This design was run with a modified .lib file in place of the original IHP SG13G2 PDK's. Gate delays, capacitances and power were changed (see the excerpt below), so these are not the results of the original IHP SG13G2. The PDK's .lef, .gds and wire RC files are unchanged.

**src/rtl/mem_pkg.sv**
```systemverilog
// Shared types and constants for the 2-word x 8-bit memory initiator.
//   state_e     : controller FSM states
//   RW_WRITE/RW_READ : rw pin encoding shared by commands and the array
//   MEM_DATA_W / MEM_ADDR_W : array word and address widths
package mem_pkg;

  localparam int unsigned MEM_DATA_W = 8;
  localparam int unsigned MEM_ADDR_W = 1;
  localparam int unsigned CNT_W      = 3;

  localparam logic RW_WRITE = 1'b1;
  localparam logic RW_READ  = 1'b0;

  typedef enum logic [1:0] {
    IDLE  = 2'd0,
    WRITE = 2'd1,
    READ  = 2'd2,
    RESP  = 2'd3
  } state_e;

endpackage

```
**src/rtl/mem_access_ctrl_if.sv**
```systemverilog
// Command / response / array pin bundle for mem_access_ctrl.
//   master : command initiator (drives cmd_*, rsp_ready)
//   slave  : the controller (accepts cmd_*, returns rsp_*, drives mem_add/mem_rw/mem_i)
//   array  : the memory array (consumes mem_add/mem_rw/mem_i, returns mem_s)
interface mem_access_ctrl_if;
  import mem_pkg::*;

  logic                  cmd_valid;
  logic                  cmd_ready;
  logic                  cmd_rw;
  logic [MEM_ADDR_W-1:0] cmd_addr;
  logic [MEM_DATA_W-1:0] cmd_wdata;

  logic                  rsp_valid;
  logic                  rsp_ready;
  logic                  rsp_rw;
  logic [MEM_DATA_W-1:0] rsp_rdata;

  logic [MEM_ADDR_W-1:0] mem_add;
  logic                  mem_rw;
  logic [MEM_DATA_W-1:0] mem_i;
  logic [MEM_DATA_W-1:0] mem_s;

  modport master (
    output cmd_valid, cmd_rw, cmd_addr, cmd_wdata, rsp_ready,
    input  cmd_ready, rsp_valid, rsp_rw, rsp_rdata
  );

  modport slave (
    input  cmd_valid, cmd_rw, cmd_addr, cmd_wdata, rsp_ready, mem_s,
    output cmd_ready, rsp_valid, rsp_rw, rsp_rdata, mem_add, mem_rw, mem_i
  );

  modport array (
    input  mem_add, mem_rw, mem_i,
    output mem_s
  );

endinterface

```
**src/rtl/mem_access_ctrl.sv**
```systemverilog
// Initiator for the 2x8 JK flip-flop memory array. Accepts one read/write
// command per valid/ready handshake, drives the array pins, and returns one
// response per command. Every output is a flop, so mem_rw (which gates the
// array clock) cannot glitch.
//   clk     : system clock
//   clear_n : synchronous reset, active low
//   bus     : slave side of mem_access_ctrl_if (cmd_*, rsp_*, mem_*)
//   RD_LAT  : cycles from driving a read address to sampling mem_s (1..7)
//   WR_LEN  : cycles mem_rw is held high for a write (1..7)
module mem_access_ctrl
  import mem_pkg::*;
#(
  parameter int unsigned RD_LAT = 1,
  parameter int unsigned WR_LEN = 1
) (
  input logic               clk,
  input logic               clear_n,
  mem_access_ctrl_if.slave  bus
);

  localparam int unsigned DATA_W = MEM_DATA_W;
  localparam int unsigned ADDR_W = MEM_ADDR_W;

  state_e              state_q,     state_d;
  logic [CNT_W-1:0]    cnt_q,       cnt_d;
  logic                cmd_ready_q, cmd_ready_d;
  logic                rsp_valid_q, rsp_valid_d;
  logic                rsp_rw_q,    rsp_rw_d;
  logic [DATA_W-1:0]   rsp_rdata_q, rsp_rdata_d;
  logic [ADDR_W-1:0]   mem_add_q,   mem_add_d;
  logic                mem_rw_q,    mem_rw_d;
  logic [DATA_W-1:0]   mem_i_q,     mem_i_d;

  // Next-state and registered-output logic.
  always_comb begin
    state_d     = state_q;
    cnt_d       = cnt_q;
    rsp_valid_d = rsp_valid_q;
    rsp_rw_d    = rsp_rw_q;
    rsp_rdata_d = rsp_rdata_q;
    mem_add_d   = mem_add_q;
    mem_rw_d    = mem_rw_q;
    mem_i_d     = mem_i_q;

    unique case (state_q)
      IDLE: begin
        if (bus.cmd_valid && cmd_ready_q) begin
          mem_add_d = bus.cmd_addr;
          if (bus.cmd_rw == RW_WRITE) begin
            mem_i_d  = bus.cmd_wdata;
            mem_rw_d = 1'b1;
            cnt_d    = CNT_W'(WR_LEN - 1);
            state_d  = WRITE;
          end else begin
            mem_rw_d = 1'b0;
            cnt_d    = CNT_W'(RD_LAT - 1);
            state_d  = READ;
          end
        end
      end
      WRITE: begin
        if (cnt_q == '0) begin
          mem_rw_d    = 1'b0;
          rsp_valid_d = 1'b1;
          rsp_rw_d    = RW_WRITE;
          rsp_rdata_d = '0;
          state_d     = RESP;
        end else begin
          cnt_d = cnt_q - CNT_W'(1);
        end
      end
      READ: begin
        if (cnt_q == '0) begin
          rsp_valid_d = 1'b1;
          rsp_rw_d    = RW_READ;
          rsp_rdata_d = bus.mem_s;
          state_d     = RESP;
        end else begin
          cnt_d = cnt_q - CNT_W'(1);
        end
      end
      RESP: begin
        if (bus.rsp_ready) begin
          rsp_valid_d = 1'b0;
          state_d     = IDLE;
        end
      end
      default: state_d = IDLE;
    endcase

    // Ready is registered, so it must reflect the state being entered.
    cmd_ready_d = (state_d == IDLE);
  end

  // State and output registers; reset also drops an in-flight write pulse.
  always_ff @(posedge clk) begin
    if (!clear_n) begin
      state_q     <= IDLE;
      cnt_q       <= '0;
      cmd_ready_q <= 1'b1;
      rsp_valid_q <= 1'b0;
      rsp_rw_q    <= 1'b0;
      rsp_rdata_q <= '0;
      mem_add_q   <= '0;
      mem_rw_q    <= 1'b0;
      mem_i_q     <= '0;
    end else begin
      state_q     <= state_d;
      cnt_q       <= cnt_d;
      cmd_ready_q <= cmd_ready_d;
      rsp_valid_q <= rsp_valid_d;
      rsp_rw_q    <= rsp_rw_d;
      rsp_rdata_q <= rsp_rdata_d;
      mem_add_q   <= mem_add_d;
      mem_rw_q    <= mem_rw_d;
      mem_i_q     <= mem_i_d;
    end
  end

  assign bus.cmd_ready = cmd_ready_q;
  assign bus.rsp_valid = rsp_valid_q;
  assign bus.rsp_rw    = rsp_rw_q;
  assign bus.rsp_rdata = rsp_rdata_q;
  assign bus.mem_add   = mem_add_q;
  assign bus.mem_rw    = mem_rw_q;
  assign bus.mem_i     = mem_i_q;

endmodule

```
**src/flat_wrapper.sv**
```systemverilog
// flat-port wrapper written by rule: the top's interface ports become plain ports
module mem_access_ctrl_flat import mem_pkg::*;
#(
  parameter int unsigned RD_LAT = 1,
  parameter int unsigned WR_LEN = 1
)
  (clk, clear_n, bus_cmd_valid, bus_cmd_rw, bus_cmd_addr, bus_cmd_wdata, bus_rsp_ready, bus_mem_s, bus_cmd_ready, bus_rsp_valid, bus_rsp_rw, bus_rsp_rdata, bus_mem_add, bus_mem_rw, bus_mem_i);
  mem_access_ctrl_if bus_i ();
  input logic clk;
  input logic clear_n;
  input wire logic [$bits(bus_i.cmd_valid)-1:0] bus_cmd_valid;
  input wire logic [$bits(bus_i.cmd_rw)-1:0] bus_cmd_rw;
  input wire logic [$bits(bus_i.cmd_addr)-1:0] bus_cmd_addr;
  input wire logic [$bits(bus_i.cmd_wdata)-1:0] bus_cmd_wdata;
  input wire logic [$bits(bus_i.rsp_ready)-1:0] bus_rsp_ready;
  input wire logic [$bits(bus_i.mem_s)-1:0] bus_mem_s;
  output wire logic [$bits(bus_i.cmd_ready)-1:0] bus_cmd_ready;
  output wire logic [$bits(bus_i.rsp_valid)-1:0] bus_rsp_valid;
  output wire logic [$bits(bus_i.rsp_rw)-1:0] bus_rsp_rw;
  output wire logic [$bits(bus_i.rsp_rdata)-1:0] bus_rsp_rdata;
  output wire logic [$bits(bus_i.mem_add)-1:0] bus_mem_add;
  output wire logic [$bits(bus_i.mem_rw)-1:0] bus_mem_rw;
  output wire logic [$bits(bus_i.mem_i)-1:0] bus_mem_i;
  assign bus_i.cmd_valid = bus_cmd_valid;
  assign bus_i.cmd_rw = bus_cmd_rw;
  assign bus_i.cmd_addr = bus_cmd_addr;
  assign bus_i.cmd_wdata = bus_cmd_wdata;
  assign bus_i.rsp_ready = bus_rsp_ready;
  assign bus_i.mem_s = bus_mem_s;
  assign bus_cmd_ready = bus_i.cmd_ready;
  assign bus_rsp_valid = bus_i.rsp_valid;
  assign bus_rsp_rw = bus_i.rsp_rw;
  assign bus_rsp_rdata = bus_i.rsp_rdata;
  assign bus_mem_add = bus_i.mem_add;
  assign bus_mem_rw = bus_i.mem_rw;
  assign bus_mem_i = bus_i.mem_i;
  mem_access_ctrl #(.RD_LAT(RD_LAT), .WR_LEN(WR_LEN)) u_core (.clk(clk), .clear_n(clear_n), .bus(bus_i));
endmodule
```
**config.mk**
```make
export PLATFORM = ihp-sg13g2
export DESIGN_NAME = mem_access_ctrl_flat
export DESIGN_NICKNAME = d
export VERILOG_FILES = /design/src/rtl/mem_pkg.sv /design/src/rtl/mem_access_ctrl_if.sv /design/src/rtl/mem_access_ctrl.sv /design/src/flat_wrapper.sv
export SDC_FILE = /design/constraint.sdc
export NUM_CORES = 1
export LEC_CHECK = 0
export ABC_AREA = 1
export ABC_CLOCK_PERIOD_IN_PS = 900
export BUFFER_PORTS_ARGS = -buffer_cell sg13g2_buf_2
export CORE_MARGIN = 24
export CORE_UTILIZATION = 51
export CTS_CLUSTER_SIZE = 7
export DETAILED_ROUTE_END_ITERATION = 7
export LIB_FILES = /design/modified/sg13g2_stdcell_typ_1p20V_25C.lib
export MAX_ROUTING_LAYER = Metal4
export PLACE_DENSITY = 0.83
export SKIP_CTS_REPAIR_TIMING = 1
export SLEW_MARGIN = 30
export SYNTH_ARGS = -nofsm -noshare
export SYNTH_HDL_FRONTEND = slang
export SYNTH_SLANG_ARGS = --single-unit
```
**constraint.sdc**
```tcl
create_clock -name clk -period 0.9 [get_ports clk]
set_clock_uncertainty 0.2 [all_clocks]
set_input_delay 0.09 -clock clk [delete_from_list [all_inputs] [get_ports clk]]
set_output_delay 0.09 -clock clk [all_outputs]
set_load 0.03 [all_outputs]
```
**ihp-sg13g2_excerpts/config.mk**
```make
# From ihp-sg13g2/config.mk (excerpt)
# The design's config.mk overrides what is set with ?=.
export DONT_USE_CELLS += \
sg13g2_lgcp_1 \
sg13g2_sighold \
sg13g2_slgcp_1 \
sg13g2_dfrbp_2
export CORE_MARGIN ?= 17.5
export PLACE_DENSITY ?= 0.65
export MIN_ROUTING_LAYER    ?= Metal2
export MAX_ROUTING_LAYER    ?= Metal5
```
**ihp-sg13g2_excerpts/tech.lef**
```lef
# From ihp-sg13g2/lef/sg13g2_tech.lef (excerpt)
LAYER Metal2
  TYPE ROUTING ;
  DIRECTION VERTICAL ;
  PITCH 0.48 ;
  WIDTH 0.20 ;
END Metal2
LAYER Metal3
  TYPE ROUTING ;
  DIRECTION HORIZONTAL ;
  PITCH 0.42 ;
  WIDTH 0.20 ;
END Metal3
LAYER Metal4
  TYPE ROUTING ;
  DIRECTION VERTICAL ;
  PITCH 0.48 ;
  WIDTH 0.20 ;
END Metal4
LAYER Metal5
  TYPE ROUTING ;
  DIRECTION HORIZONTAL ;
  PITCH 0.42 ;
  WIDTH 0.20 ;
END Metal5
# From ihp-sg13g2/lef/sg13g2_stdcell.lef (excerpt)
SITE CoreSite
  CLASS CORE ;
  SIZE 0.48 BY 3.78 ;
END CoreSite
```
**ihp-sg13g2_excerpts/setRC.tcl**
```tcl
# From ihp-sg13g2/setRC.tcl (excerpt)
# Resistance in kohm and capacitance in pF, per um of wire. Final timing uses extracted values instead.
set_layer_rc -layer Metal2 -resistance 2.53519E-03 -capacitance 1.69121E-04
set_layer_rc -layer Metal3 -resistance 1.54329E-03 -capacitance 1.82832E-04
set_layer_rc -layer Metal4 -resistance 6.31424E-04 -capacitance 1.66454E-04
set_layer_rc -layer Metal5 -resistance 6.84051E-04 -capacitance 8.57431E-05
set_wire_rc -signal -resistance 2.07259E-03 -capacitance 1.73072E-04
set_wire_rc -clock -resistance 2.48603E-03 -capacitance 1.44812E-04
```
**ihp-sg13g2_excerpts/modified/cells.lib**
```liberty
/* Modified .lib (not the original IHP SG13G2 values) */
/* Excerpt of the modified library that the flow read. It holds, for a selection of cell families,
   the type with the most instances after synthesis (run 1). It also covers part of the worst setup
   path after synthesis (run 1). Delay tables are given for some arcs of that path, cut to the rows
   and columns near its slews and loads. The other tables are samples, cut to their first index
   points. Everything else is left out. */
/* /design/modified/sg13g2_stdcell_typ_1p20V_25C.lib (modified) */
library (sg13g2_stdcell_typ_1p20V_25C) {
  delay_model : table_lookup;
  capacitive_load_unit (1,pf);
  leakage_power_unit : "1pW";
  time_unit : "1ns";
  voltage_unit : "1V";
  nom_voltage : 1.2;
  power_lut_template (POWER_7x7ds1) {
    variable_1 : input_transition_time;
    variable_2 : total_output_net_capacitance;
  }
  lu_table_template (TIMING_DELAY_7x7ds1) {
    variable_1 : input_net_transition;
    variable_2 : total_output_net_capacitance;
  }
  power_lut_template (passive_POWER_7x1ds1) {
    variable_1 : input_transition_time;
  }
  cell (sg13g2_a21oi_1) {
    area : 9.072;
    cell_leakage_power : 57.2385;
    pin (Y) {
      direction : "output";
      function : "!((A1*A2)+B1)";
      internal_power () {
        related_pin : "B1";
        rise_power (POWER_7x7ds1) {
          index_1 ("0.0186, 0.0966");
          index_2 ("0.001, 0.0234, 0.039");
          values ( \
            "0.00233707, 0.00280336, 0.00276035", \
            "0.00227512, 0.00254401, 0.00259406" \
          );
        }
      }
    }
    pin (A1) {
      direction : "input";
      capacitance : 0.00310434;
    }
    pin (A2) {
      direction : "input";
      capacitance : 0.00314097;
    }
    pin (B1) {
      direction : "input";
      capacitance : 0.00296464;
    }
  }
  cell (sg13g2_a21oi_2) {
    area : 14.5152;
    pin (Y) {
      direction : "output";
      function : "!((A1*A2)+B1)";
      timing () {
        related_pin : "A1";
        timing_sense : negative_unate;
        timing_type : combinational;
        cell_rise (TIMING_DELAY_7x7ds1) {
          index_1 ("0.0186, 0.0966");
          index_2 ("0.001, 0.0468, 0.078");
          values ( \
            "0.0298824, 0.124964, 0.188301", \
            "0.0471085, 0.147625, 0.211285" \
          );
        }
      }
    }
    pin (A1) {
      direction : "input";
      capacitance : 0.00598743;
    }
    pin (A2) {
      direction : "input";
      capacitance : 0.00626269;
    }
    pin (B1) {
      direction : "input";
      capacitance : 0.00580931;
    }
  }
  cell (sg13g2_and2_1) {
    area : 9.072;
    pin (X) {
      direction : "output";
      function : "(A*B)";
      timing () {
        related_pin : "B";
        timing_sense : positive_unate;
        timing_type : combinational;
        cell_rise (TIMING_DELAY_7x7ds1) {
          index_1 ("0.0966, 0.174");
          index_2 ("0.001, 0.0234, 0.039");
          values ( \
            "0.0671761, 0.113133, 0.14194", \
            "0.0810876, 0.127835, 0.156679" \
          );
        }
      }
    }
    pin (A) {
      direction : "input";
      capacitance : 0.00221203;
    }
    pin (B) {
      direction : "input";
      capacitance : 0.00220642;
    }
  }
  cell (sg13g2_and3_1) {
    area : 12.7008;
    cell_leakage_power : 95.3303;
    pin (X) {
      direction : "output";
      function : "(A*B*C)";
    }
    pin (A) {
      direction : "input";
      capacitance : 0.00220608;
    }
    pin (B) {
      direction : "input";
      capacitance : 0.00218754;
    }
    pin (C) {
      direction : "input";
      capacitance : 0.00219456;
    }
  }
  cell (sg13g2_buf_1) {
    area : 7.2576;
    cell_leakage_power : 63.9839;
    pin (X) {
      direction : "output";
      function : "A";
    }
    pin (A) {
      direction : "input";
      capacitance : 0.00230866;
    }
  }
  cell (sg13g2_buf_4) {
    area : 14.5152;
    pin (X) {
      direction : "output";
      function : "A";
      timing () {
        related_pin : "A";
        timing_sense : positive_unate;
        timing_type : combinational;
        cell_fall (TIMING_DELAY_7x7ds1) {
          index_1 ("0.0186, 0.0966");
          index_2 ("0.001, 0.0936");
          values ( \
            "0.0418379, 0.0848528", \
            "0.0668962, 0.110587" \
          );
        }
      }
    }
    pin (A) {
      direction : "input";
      capacitance : 0.00377619;
    }
  }
  cell (sg13g2_dfrbpq_1) {
    area : 48.9888;
    cell_leakage_power : 245.048;
    pin (Q) {
      direction : "output";
      function : "IQ";
      timing () {
        related_pin : "CLK";
        timing_sense : non_unate;
        timing_type : rising_edge;
        cell_rise (TIMING_DELAY_7x7ds1) {
          index_1 ("0.0186, 0.0966");
          index_2 ("0.001, 0.0234, 0.039");
          values ( \
            "0.12036, 0.170598, 0.203951", \
            "0.14929, 0.199971, 0.233413" \
          );
        }
      }
    }
    pin (CLK) {
      direction : "input";
      capacitance : 0.00254811;
      internal_power () {
        rise_power (passive_POWER_7x1ds1) {
          index_1 ("0.0186, 0.0966");
          values ( \
            "0.0156865, 0.0151379" \
          );
        }
      }
    }
    pin (D) {
      direction : "input";
      capacitance : 0.00130605;
    }
    pin (RESET_B) {
      direction : "input";
      capacitance : 0.00467973;
    }
    ff (IQ,IQN) {
      clear : "RESET_B'";
      clocked_on : "CLK";
      next_state : "D";
    }
  }
  cell (sg13g2_inv_1) {
    area : 5.4432;
    cell_leakage_power : 54.8128;
    pin (Y) {
      direction : "output";
      function : "!(A)";
    }
    pin (A) {
      direction : "input";
      capacitance : 0.00272408;
    }
  }
  cell (sg13g2_inv_8) {
    area : 18.144;
    pin (Y) {
      direction : "output";
      function : "!(A)";
      timing () {
        related_pin : "A";
        timing_sense : negative_unate;
        timing_type : combinational;
        cell_rise (TIMING_DELAY_7x7ds1) {
          index_1 ("0.0186, 0.0966, 0.174");
          index_2 ("0.001, 0.1872");
          values ( \
            "0.0120855, 0.0626246", \
            "0.0222367, 0.0939911", \
            "0.0270864, 0.118891" \
          );
        }
      }
    }
    pin (A) {
      direction : "input";
      capacitance : 0.0213282;
    }
  }
  cell (sg13g2_nand2_1) {
    area : 7.2576;
    cell_leakage_power : 38.9979;
    pin (Y) {
      direction : "output";
      function : "!(A*B)";
      internal_power () {
        related_pin : "B";
        rise_power (POWER_7x7ds1) {
          index_1 ("0.0186, 0.0966");
          index_2 ("0.001, 0.0234, 0.039");
          values ( \
            "0.00257032, 0.00276473, 0.00273221", \
            "0.00236931, 0.00258536, 0.0025922" \
          );
        }
      }
    }
    pin (A) {
      direction : "input";
      capacitance : 0.00288593;
    }
    pin (B) {
      direction : "input";
      capacitance : 0.00297812;
    }
  }
  cell (sg13g2_nand2_2) {
    area : 10.8864;
    pin (Y) {
      direction : "output";
      function : "!(A*B)";
      timing () {
        related_pin : "A";
        timing_sense : negative_unate;
        timing_type : combinational;
        cell_fall (TIMING_DELAY_7x7ds1) {
          index_1 ("0.0186, 0.0966");
          index_2 ("0.001, 0.0468");
          values ( \
            "0.0224848, 0.104074", \
            "0.039418, 0.137607" \
          );
        }
      }
    }
    pin (A) {
      direction : "input";
      capacitance : 0.00559162;
    }
    pin (B) {
      direction : "input";
      capacitance : 0.00571313;
    }
  }
  cell (sg13g2_nor2_1) {
    area : 7.2576;
    cell_leakage_power : 59.7049;
    pin (Y) {
      direction : "output";
      function : "!(A+B)";
      timing () {
        related_pin : "A";
        timing_sense : negative_unate;
        timing_type : combinational;
        cell_rise (TIMING_DELAY_7x7ds1) {
          index_1 ("0.0186, 0.0966, 0.174");
          index_2 ("0.001, 0.0234, 0.039");
          values ( \
            "0.0423674, 0.174646, 0.265323", \
            "0.0662667, 0.20608, 0.297062", \
            "0.0792527, 0.233508, 0.32565" \
          );
        }
      }
    }
    pin (A) {
      direction : "input";
      capacitance : 0.00255417;
    }
    pin (B) {
      direction : "input";
      capacitance : 0.00245201;
    }
  }
  cell (sg13g2_o21ai_1) {
    area : 9.072;
    cell_leakage_power : 67.1192;
    pin (Y) {
      direction : "output";
      function : "!((A1+A2)*B1)";
      timing () {
        related_pin : "A1";
        timing_sense : negative_unate;
        timing_type : combinational;
        cell_rise (TIMING_DELAY_7x7ds1) {
          index_1 ("0.0186, 0.0966");
          index_2 ("0.001, 0.0234");
          values ( \
            "0.0688467, 0.230336", \
            "0.0982087, 0.263713" \
          );
        }
      }
    }
    pin (A1) {
      direction : "input";
      capacitance : 0.00296696;
    }
    pin (A2) {
      direction : "input";
      capacitance : 0.00293973;
    }
    pin (B1) {
      direction : "input";
      capacitance : 0.00282447;
    }
  }
  cell (sg13g2_tiehi) {
    area : 7.2576;
    cell_leakage_power : 30.1944;
    pin (L_HI) {
      direction : "output";
      function : "1";
    }
  }
}
```
The following results are with the modified .lib, not the original.
* Cells and area after synthesis (run 1), for the excerpt's cell types
** Cells by type
- nand2_1 :: number 40, total area 290.3 um2
- dfrbpq_1 :: number 26, total area 1273.7 um2
- a21oi_1 :: number 19, total area 172.4 um2
- inv_1 :: number 12, total area 65.3 um2
- nand2_2 :: number 10, total area 108.9 um2
- a21oi_2 :: number 9, total area 130.6 um2
- nor2_1 :: number 3, total area 21.8 um2
- buf_1 :: number 2, total area 14.5 um2
- inv_8 :: number 1, total area 18.1 um2
- buf_4 :: number 1, total area 14.5 um2
- and3_1 :: number 1, total area 12.7 um2
- and2_1 :: number 1, total area 9.1 um2
- o21ai_1 :: number 1, total area 9.1 um2
- tiehi :: number 1, total area 7.3 um2
- other types (5) :: number 12, total area 114.3 um2
- all cells :: number 139, total area 2262.6 um2

* Cell delays on the worst setup path before layout (run 1)
No wires, ideal clock.
** Launch
- Path kind :: register to register
- Launch clock arrival :: 0.0000 ns
** Arcs
- dfrbpq_1 :: arc CLK to Q, transitions rise to rise, input slew 0.0000 ns, fanout 2, load capacitance 0.0322 pF, arc delay 0.1825 ns
- and2_1 :: arc B to X, transitions rise to rise, input slew 0.1067 ns, fanout 3, load capacitance 0.0122 pF, arc delay 0.0920 ns
- nand3_1 :: arc B to Y, transitions rise to fall, input slew 0.0417 ns, fanout 2, load capacitance 0.0065 pF, arc delay 0.0766 ns
- buf_4 :: arc A to X, transitions fall to fall, input slew 0.0727 ns, fanout 10, load capacitance 0.0468 pF, arc delay 0.0807 ns
- inv_8 :: arc A to Y, transitions fall to rise, input slew 0.0341 ns, fanout 8, load capacitance 0.0455 pF, arc delay 0.0272 ns
- nand2_2 :: arc A to Y, transitions rise to fall, input slew 0.0245 ns, fanout 1, load capacitance 0.0060 pF, arc delay 0.0329 ns
- a21oi_2 :: arc A1 to Y, transitions fall to rise, input slew 0.0257 ns, fanout 1, load capacitance 0.0013 pF, arc delay 0.0321 ns
** End of the path
- Data arrival time :: 0.5240 ns
- Required time :: 0.6076 ns
- Path slack :: 0.0836 ns

The following results are with the modified .lib, not the original.
==> flow_metrics.py, run 1 <==
metrics = {
    "outcome": {
        "status": "finished with violations",
        "violations": "negative hold slack",
    },
    "synth": {
        "synth_comb_area_leader": "simple AND/OR/NAND/NOR gates",
        "syn_area_per_cell_um2": 16.3,
        "ys_ff_latch": 26,
        "synth-simple-area-share_pct": 24.0,
        "synth-compound-area-share_pct": 13.8,
        "seq_area_frac_synth_pct": 56.3,
        "ys_types": 19,
        "syn_inst": 139,
        "synth_area_leaders": "dfrbpq_1 56%, nand2_1 13%, a21oi_1 7.6%, a21oi_2 5.8%, nand2_2 4.8%",
        "yosys.area.top_type_share_pct": 56.3,
        "yosysWarnings": 1,
        "syn_area_um2": 2260,
        "synth_xor_xnor_area_share_pct": 0,
        "yosysTopAreaCell": "dfrbpq_1",
        "synthMuxAreaShare_pct": 0,
    },
    "critical_path": {
        "r2r_slack_ns": 0.04,
        "cp.required_ns": 0.74,
        "worst-path-max-fanout": 5,
        "reg2reg_depth": 8,
        "rr_startpoint": "u_core.state_q[1]$_SDFF_PN0_",
        "rr_endpoint": "u_core.cnt_q[1]$_SDFFE_PN0P_",
        "path_class": "reg -> reg",
        "critPathCaptureType": "flop",
        "cp.arrival_ns": 0.70,
        "cp-start-kind": "flop",
    },
    "die": {
        "row_count": 16,
        "die_y_um": 115,
        "taps": 0,
        "core_area_um2": 4010,
        "fp.dieArea_um2": 13100,
        "initial_core_util_pct": 56.5,
        "die_w_um": 115,
        "io_pins": 43,
    },
    "min_path": {
        "hold-path-endpoint": "u_core.bus.mem_add$_SDFFE_PN0P_",
        "min_from": "bus_cmd_valid",
        "hold_class": "in -> reg",
        "hold_depth": 4,
    },
    "flow_run": {
        "drv_cap": 0,
    },
    "timing": {
        "finalMaxSlewViolations": 0,
        "max_clock_freq_ghz": 1.16,
        "whs_ns": -0.0293,
        "rsz0062_at_grt": "true",
        "period_needed_ns": 0.862,
        "worst_pin_slew_ns": 0.127,
        "slew_headroom_pct": 94.9,
        "finalHoldViolations": 1,
        "timing.final.crit_share_pct": 95.8,
        "drv_fanout": 0,
        "setup_violations": 0,
    },
    "cts": {
        "clkTransAtPathRegs_ns": 0.05,
        "clock_latency_ns": 0.13,
        "cts_tree": "built",
        "cts_sinks": 26,
        "htreeDepth": 2,
        "cts_root_buffer": "buf_2",
        "cts_buffers": 5,
        "cts_buffer_depth": 2,
    },
    "finish": {
        "final_cell_mix": "50 x buf_2, 37 x nand2_1, 26 x tiehi",
        "fin_nets": 263,
        "insertedDiodeCount": 0,
        "final_common_cell": "buf_2",
        "drive_gt1_share_pct": 34.4,
        "area_delta_synth_final_pct": 45.5,
    },
    "routing": {
        "drt-wirelength-per-cell_um": 20.9,
        "vias": 1157,
        "wl_metal3_um": 1840,
        "routed.top_layer": "Metal4",
        "antenna_left": 0,
        "drc": 0,
        "drtIter0Drc": 60,
        "dr.pass1.iters": 4,
        "vias_per_cell": 4.80,
        "wl_metal2_um": 3100,
        "drt-total-wl_um": 5030,
        "metal4_length_um": 91,
    },
    "global_routing": {
        "antenna_found_initial": 0,
        "grt_usage_pct": 6.60,
        "grt_pass1_vias": 1094,
        "grt_max_degree": 9,
        "grt_overflow": 0,
        "grt_pass1_wl_um": 6700,
    },
    "placed_design": {
        "io_buffers": 42,
        "dpl.hpwl_um": 3680,
        "gp_congestion": 0.603,
    },
    "power": {
        "totalPowerFinal_mw": 4.74,
        "peakVddDrop_v": 0.00815,
        "leakagePower_nw": 38.0,
        "p_per_area_nw_per_um2": 1440,
    },
}
## critical path, cell delays in order (launching register included)
cell	delay [ns]
dfrbpq_2	0.17
nor2_2	0.07
buf_1	0.08
nand2_2	0.06
inv_1	0.03
a21oi_2	0.03
inv_2	0.03
nand2_1	0.05
a21oi_1	0.04
## area by class of cell
type	instances	area, um^2
fillers	148	713
tie cells	26	189
inverters	15	98.0
clock buffers	7	63.5
multi-input cells	94	865
flip-flops and latches	26	1280
repair buffers	73	797
## registers in the layout, indices dropped and copies added (netlist names)
register	cells
u_core.bus.cmd_ready	1
u_core.bus.mem_add	1
u_core.bus.mem_i	8
u_core.bus.mem_rw	1
u_core.bus.rsp_rdata	8
u_core.bus.rsp_rw	1
u_core.bus.rsp_valid	1
u_core.cnt_q	3
u_core.state_q	2
## cells by family (layout without fill, tap and decap cells)
group	Yosys count	count (layout)
AOI/OAI and AO/OA	29	29
other	1	26
DFF	26	26
and+or+nand+nor	65	65
buffers and inverters	18	95
## synth_stat cells, drive strengths merged
cell / count
buf: 3
o21ai: 1
nand3: 6
a21oi: 28
and2: 1
nand2: 50
dfrbpq: 26
nor2b: 1
and3: 1
inv: 15
nand2b: 1
nor2: 5
tiehi: 1
## through the flow
step | instance area, um^2 | setup TNS (ns) | util (%) | setup slack, ns | std cells
after floorplan | 2440 | 0 | - | 0.0836 | 164
after global placement | 2860 | 0 | 71.3 | 0.0540 | 210
after detailed placement | 2860 | 0 | 71.3 | 0.0297 | 210
after CTS | 2920 | 0 | 72.9 | 0.0146 | 217
after global routing | 3290 | -0.0457 | 82.2 | -0.0135 | 241
final | 3290 | 0 | 82.2 | 0.0377 | 241
## how the worst max path moves through the flow
stage	from	to	slack [ns]
2_1_floorplan	u_core.bus.cmd_ready$_SDFF_PN1_	u_core.bus.mem_i[0]$_SDFFE_PN0P_	0.08
3_3_place_gp	u_core.cnt_q[0]$_SDFFE_PN0P_	u_core.bus.cmd_ready$_SDFF_PN1_	0.05
3_5_place_dp	u_core.state_q[0]$_SDFF_PN0_	u_core.bus.rsp_rdata[1]$_SDFFE_PN0P_	0.03
4_1_cts	u_core.state_q[0]$_SDFF_PN0_	u_core.bus.rsp_rdata[1]$_SDFFE_PN0P_	0.01
5_1_grt	u_core.cnt_q[1]$_SDFFE_PN0P_	u_core.bus.rsp_rdata[2]$_SDFFE_PN0P_	-0.01
6_report	u_core.state_q[1]$_SDFF_PN0_	u_core.cnt_q[1]$_SDFFE_PN0P_	0.04
## power breakdown
| group | internal [mW] | switching [mW] | total, mW |
|---|---|---|---|
| sequential | 2.79 | 0.112 | 2.90 |
| combinational | 0.633 | 0.762 | 1.39 |
| clock | 0.213 | 0.226 | 0.439 |
## layer usage
layer / up-vias / global-route usage (%)
Metal1: 638 / -
Metal4: 0 / 0
Metal5: - / -
Metal3: 18 / 6.98
Metal2: 501 / 12.7
No activity file was read; power rests on OpenSTA's default activity.
==> run 2, diff against run 1 <==
--- a/config.mk
+++ b/config.mk
@@ -5,7 +5,6 @@
 export SDC_FILE = /design/constraint.sdc
 export NUM_CORES = 1
 export LEC_CHECK = 0
-export ABC_AREA = 1
 export ABC_CLOCK_PERIOD_IN_PS = 900
 export BUFFER_PORTS_ARGS = -buffer_cell sg13g2_buf_2
 export CORE_MARGIN = 24
@@ -14,9 +13,10 @@
 export DETAILED_ROUTE_END_ITERATION = 7
 export LIB_FILES = /design/modified/sg13g2_stdcell_typ_1p20V_25C.lib
 export MAX_ROUTING_LAYER = Metal4
-export PLACE_DENSITY = 0.83
+export PLACE_DENSITY = 0.82
 export SKIP_CTS_REPAIR_TIMING = 1
-export SLEW_MARGIN = 30
+export SLEW_MARGIN = 40
 export SYNTH_ARGS = -nofsm -noshare
 export SYNTH_HDL_FRONTEND = slang
 export SYNTH_SLANG_ARGS = --single-unit
+export TNS_END_PERCENT = 5
The following results are with the modified .lib, not the original.
==> flow_metrics.py, run 2 <==
metrics = {
    "placed_design": {
        "pre_cts_slack_ns": 0.0268,
        "dpl_cell_area_um2": 3000,
        "io_buffers": 42,
        "gp_congestion": 0.627,
        "dpl.hpwl_um": 3860,
    },
    "die": {
        "fp.dieArea_um2": 13400,
        "die_y_um": 116,
        "io_pins": 43,
        "row_count": 17,
        "taps": 0,
        "die_w_um": 116,
        "initial_core_util_pct": 54.1,
        "core_area_um2": 4320,
    },
    "synth": {
        "synth-simple-area-share_pct": 20.0,
        "synth_common_cells": "26 x dfrbpq_1, 18 x and2_1, 17 x nand2_1",
        "synth_comb_area_leader": "simple AND/OR/NAND/NOR gates",
        "synthMuxAreaShare_pct": 6.22,
        "seq_area_frac_synth_pct": 54.5,
        "synth_area_leaders": "dfrbpq_1 55%, and2_1 7.0%, mux2_1 6.2%, nand2_1 5.3%, a21oi_1 5.1%",
        "syn_area_per_cell_um2": 17.7,
        "yosysWarnings": 1,
        "syn_area_um2": 2340,
        "synth_xor_xnor_area_share_pct": 0.622,
        "yosysMostFrequentCell": "dfrbpq_1",
        "yosysTopAreaCell": "dfrbpq_1",
        "syn_inst": 132,
        "synthFlopType": "dfrbpq_1",
        "yosys.area.top_type_share_pct": 54.5,
        "synth-compound-area-share_pct": 14.8,
        "ys_types": 25,
        "ys_ff_latch": 26,
    },
    "global_routing": {
        "top_usage_layer": "Metal2",
        "antenna_found_initial": 0,
        "use_metal4_pct": 0,
        "grt_pass1_vias": 1248,
        "grt_usage_pct": 7.22,
        "grt_max_degree": 9,
        "use_metal3_pct": 8.43,
        "grtUsagemetal2_pct": 12.8,
        "grt_overflow": 0,
        "grt_pass1_wl_um": 7810,
    },
    "outcome": {
        "violations": "negative setup slack",
        "status": "finished with violations",
    },
    "critical_path": {
        "crit_chain": "buf_2 > dlygate4sd3_1 > nand3_1 > nor2_1 > buf_4 > mux2_1",
        "rr_startpoint": "u_core.cnt_q[0]$_SDFFE_PN0P_",
        "worst-path-max-fanout": 8,
        "critPathCaptureType": "flop",
        "reg2reg_depth": 4,
        "cp.arrival_ns": 0.76,
        "crit_start": "bus_cmd_valid",
        "cp.required_ns": 0.74,
        "crit_slowest_cell": "dlygate4sd3_1",
        "rr_endpoint": "u_core.bus.rsp_rdata[6]$_SDFFE_PN0P_",
        "cp_top_family": "buffers and inverters",
        "r2r_slack_ns": 0.01,
        "cp-start-kind": "input port",
        "worst-path-buf-inv": 3,
        "worstSetupEndpoint": "u_core.bus.mem_i[7]$_SDFFE_PN0P_",
        "critPathMaxStageDelay_ns": 0.26,
        "path_class": "in -> reg",
        "cp.depth": 6,
    },
    "finish": {
        "area_delta_synth_final_pct": 50.8,
        "drive_gt1_share_pct": 27.7,
        "final_cell_mix": "53 x buf_2, 26 x tiehi, 24 x dlygate4sd3_1",
        "final_common_cell": "buf_2",
        "fin_nets": 264,
        "insertedDiodeCount": 0,
        "final_cell_area_um2": 3520,
    },
    "timing": {
        "slew_headroom_pct": 95.8,
        "worst_pin_slew_ns": 0.106,
        "finalHoldViolations": 0,
        "setup_violations": 8,
        "rsz0062_at_grt": "true",
        "period_needed_ns": 0.912,
        "whs_ns": 0.0129,
        "fin_tns_setup_ns": -0.0414,
        "finalMaxSlewViolations": 0,
        "fin_ws_ns": -0.0118,
        "drv_fanout": 0,
        "timing.final.crit_share_pct": 101,
        "max_clock_freq_ghz": 1.10,
    },
    "cts": {
        "clkTransAtPathRegs_ns": 0.05,
        "cts_sinks": 26,
        "cts_buffers": 5,
        "clock_latency_ns": 0.13,
        "cts_buffer_depth": 2,
        "cts_root_buffer": "buf_2",
        "cts_tree": "built",
        "htreeDepth": 2,
    },
    "routing": {
        "dr.pass1.iters": 4,
        "drc": 0,
        "drt-total-wl_um": 5710,
        "drtIter0Drc": 146,
        "antenna_left": 0,
        "drt-wirelength-per-cell_um": 23.6,
        "vias_per_cell": 5.41,
        "vias": 1310,
    },
    "flow_run": {
        "drv_cap": 0,
    },
    "power": {
        "p_per_area_nw_per_um2": 1020,
        "leakagePower_nw": 41.7,
        "totalPowerFinal_mw": 3.58,
        "peakVddDrop_v": 0.00808,
    },
    "min_path": {
        "hold_class": "in -> reg",
        "hold_depth": 4,
    },
}
==> run 2: per-layer routing <==
metal / routed length (um) / vias up / part of all wire (%)
Metal4: 141 / 0 / 2.5
Metal3: 2430 / 43 / 42
Metal5: 0 / - / 0
Metal2: 3150 / 600 / 55
Metal1: - / 667 / -
==> run 2: tightest hold or removal path, stage by stage <==
cell and delay [ns]:
buf_2 0.06, buf_1 0.08, nand4_1 0.05, nand2b_1 0.04
==> run 2: worst min path at each step <==
stage / from / end / slack [ns]
2_1_floorplan: bus_cmd_addr / u_core.bus.mem_add$_SDFFE_PN0P_ / -0.03
3_3_place_gp: bus_cmd_addr / u_core.bus.mem_add$_SDFFE_PN0P_ / 0.01
3_5_place_dp: bus_cmd_addr / u_core.bus.mem_add$_SDFFE_PN0P_ / 0.02
4_1_cts: bus_cmd_addr / u_core.bus.mem_add$_SDFFE_PN0P_ / -0.13
5_1_grt: clear_n / u_core.cnt_q[1]$_SDFFE_PN0P_ / 0.02
6_report: clear_n / u_core.cnt_q[1]$_SDFFE_PN0P_ / 0.01
==> run 2: power by group <==
group	internal [mW]	switching, mW
combinational	0.405	0.301
clock	0.214	0.234
sequential	2.39	0.0369
total	3.01	0.572
==> run 2: cell type report <==
type,instances,area (um^2)
multi-input cells,94,980
repair buffers,86,989
inverters,3,20.0
tie cells,26,189
fillers,176,797
flip-flops and latches,26,1280
clock buffers,7,63.5
==> run 2: kinds of logic (layout without fill, tap and decap cells) <==
family,count (synthesis),count (layout)
flops,26,26
buf+inv,11,96
compound gates,32,32
xor+xnor,1,1
simple gates,53,53
mux,8,8
other cells,1,26
==> run 2: through the flow <==
step | instances | utilization (%)
2_1_floorplan | 157 | -
3_3_place_gp | 209 | 69.5
3_5_place_dp | 209 | 69.5
4_1_cts | 216 | 71.0
5_1_grt | 242 | 81.6
6_report | 242 | 81.6
==> run 3, diff against run 2 <==
--- a/config.mk
+++ b/config.mk
@@ -6,14 +6,14 @@
 export NUM_CORES = 1
 export LEC_CHECK = 0
 export ABC_CLOCK_PERIOD_IN_PS = 900
-export BUFFER_PORTS_ARGS = -buffer_cell sg13g2_buf_2
 export CORE_MARGIN = 24
-export CORE_UTILIZATION = 51
+export CORE_UTILIZATION = 60
 export CTS_CLUSTER_SIZE = 7
 export DETAILED_ROUTE_END_ITERATION = 7
+export DONT_BUFFER_PORTS = 1
 export LIB_FILES = /design/modified/sg13g2_stdcell_typ_1p20V_25C.lib
 export MAX_ROUTING_LAYER = Metal4
-export PLACE_DENSITY = 0.82
+export PLACE_DENSITY = 0.81
 export SKIP_CTS_REPAIR_TIMING = 1
 export SLEW_MARGIN = 40
 export SYNTH_ARGS = -nofsm -noshare
The following results are with the modified .lib, not the original.
==> flow_metrics.py, run 3 (synthesis gave the netlist of run 2 again) <==
metrics = {
    "placed_design": {
        "pre_cts_slack_ns": -0.00641,
        "io_buffers": 0,
        "dpl.hpwl_um": 3500,
        "gp_congestion": 0.652,
    },
    "finish": {
        "final_cell_mix": "32 x dlygate4sd3_1, 26 x tiehi, 23 x dfrbpq_1",
        "utilization_pct": 91.1,
        "drive_gt1_share_pct": 9.27,
        "insertedDiodeCount": 0,
        "nFillCells": 86,
        "final_common_cell": "dlygate4sd3_1",
        "area_delta_synth_final_pct": 36.9,
        "fin_nets": 227,
    },
    "routing": {
        "wl_metal3_um": 2240,
        "drtIter0Drc": 101,
        "vias_per_cell": 5.60,
        "drt-total-wl_um": 5390,
        "metal4_length_um": 195,
        "drt-wirelength-per-cell_um": 26.3,
        "vias": 1148,
        "drc": 0,
        "antenna_left": 0,
        "dr.pass1.iters": 4,
        "wl_metal2_um": 2960,
    },
    "die": {
        "io_pins": 43,
        "fp.dieArea_um2": 12200,
        "die_y_um": 110,
        "core_area_um2": 3510,
        "die_w_um": 110,
        "row_count": 15,
        "taps": 0,
        "initial_core_util_pct": 66.5,
    },
    "power": {
        "p_per_area_nw_per_um2": 1070,
        "totalPowerFinal_mw": 3.43,
        "peakVddDrop_v": 0.00663,
        "leakagePower_nw": 26.8,
    },
    "critical_path": {
        "cp.required_ns": 0.74,
        "worst-path-max-fanout": 8,
        "crit_chain": "or3_1 > nor4_2 > buf_2 > a21o_1",
        "cp_top_family": "simple AND/OR/NAND/NOR gates",
        "crit_slowest_cell": "dfrbpq_2",
        "critPathMaxStageDelay_ns": 0.16,
        "critPathCaptureType": "flop",
        "cp-start-kind": "flop",
        "worst-path-buf-inv": 1,
        "path_class": "reg -> reg",
        "cp.arrival_ns": 0.77,
    },
    "global_routing": {
        "antenna_found_initial": 0,
        "grt_pass1_vias": 1017,
        "grt_pass1_wl_um": 6820,
        "grt_overflow": 0,
        "grt_max_degree": 33,
        "grt_usage_pct": 7.23,
    },
    "timing": {
        "max_clock_freq_ghz": 1.08,
        "drv_fanout": 0,
        "fin_ws_ns": -0.0297,
        "finalHoldViolations": 20,
        "fin_tns_setup_ns": -0.273,
        "whs_ns": -0.151,
        "worst_pin_slew_ns": 0.146,
        "slew_headroom_pct": 94.2,
        "timing.final.crit_share_pct": 103,
        "period_needed_ns": 0.930,
        "setup_violations": 16,
        "finalMaxSlewViolations": 0,
        "rsz0062_at_grt": "true",
    },
    "cts": {
        "htreeDepth": 2,
        "clock_latency_ns": 0.13,
        "cts_tree": "built",
        "cts_root_buffer": "buf_2",
        "cts_buffers": 5,
        "cts_buffer_depth": 2,
        "cts_sinks": 26,
        "clkTransAtPathRegs_ns": 0.05,
    },
    "flow_run": {
        "drv_cap": 0,
    },
    "outcome": {
        "violations": "negative hold slack, negative setup slack",
        "status": "finished with violations",
    },
    "min_path": {
        "hold_class": "in -> reg",
    },
}
-- run 3: path summary, 6_finish.rpt --
check / startpoint / endpoint / depth (start not counted) / slack (ns)
worst min-delay path: clear_n / u_core.cnt_q[1]$_SDFFE_PN0P_ / 2 / -0.15
worst max-delay path: u_core.cnt_q[0]$_SDFFE_PN0P_ / u_core.bus.rsp_rdata[6]$_SDFFE_PN0P_ / 4 / -0.03
worst min register to register: u_core.bus.cmd_ready$_SDFF_PN1_ / u_core.state_q[0]$_SDFF_PN0_ / 2 / 0.07
worst max register to register: u_core.cnt_q[0]$_SDFFE_PN0P_ / u_core.bus.rsp_rdata[6]$_SDFFE_PN0P_ / 4 / -0.03
-- run 3: cell type report --
type,count,area (um^2),share of cell area (%)
inverter,3,18.1,0.568
clock buffer,7,63.5,1.99
sequential,26,1280,40.0
timing repair buffer,49,671,21.0
tie,26,189,5.90
multi-input combinational,94,976,30.5
-- run 3: worst reg2reg max path, delay by kind of cell (launching register included) --
family          cells  stage delay, ns
flops               1            0.16
compound gates      1            0.08
simple gates        2            0.29
buf+inv             1            0.11
-- run 3: per-layer routing --
layer | track usage (%) | share of wire, %
Metal2 | 12.6 | 55
Metal3 | 8.63 | 42
Metal5 | - | 0
Metal4 | 0 | 3.6
-- run 3: power breakdown --
group          internal [mW]  switching (mW)  total (mW)
registers               2.39           0.106        2.50
clock network          0.214           0.233       0.446
logic                  0.285           0.197       0.481
total                   2.89           0.536        3.43
-- run 3: stage by stage --
step | instance area, um^2 | hold slack (ns) | instances
finish | 3200 | -0.151 | 205
global route | 3200 | -0.149 | 205
CTS | 2640 | -0.164 | 172
detailed placement | 2580 | -0.0270 | 165
global placement | 2580 | -0.0266 | 165
floorplan | 2520 | -0.0336 | 157
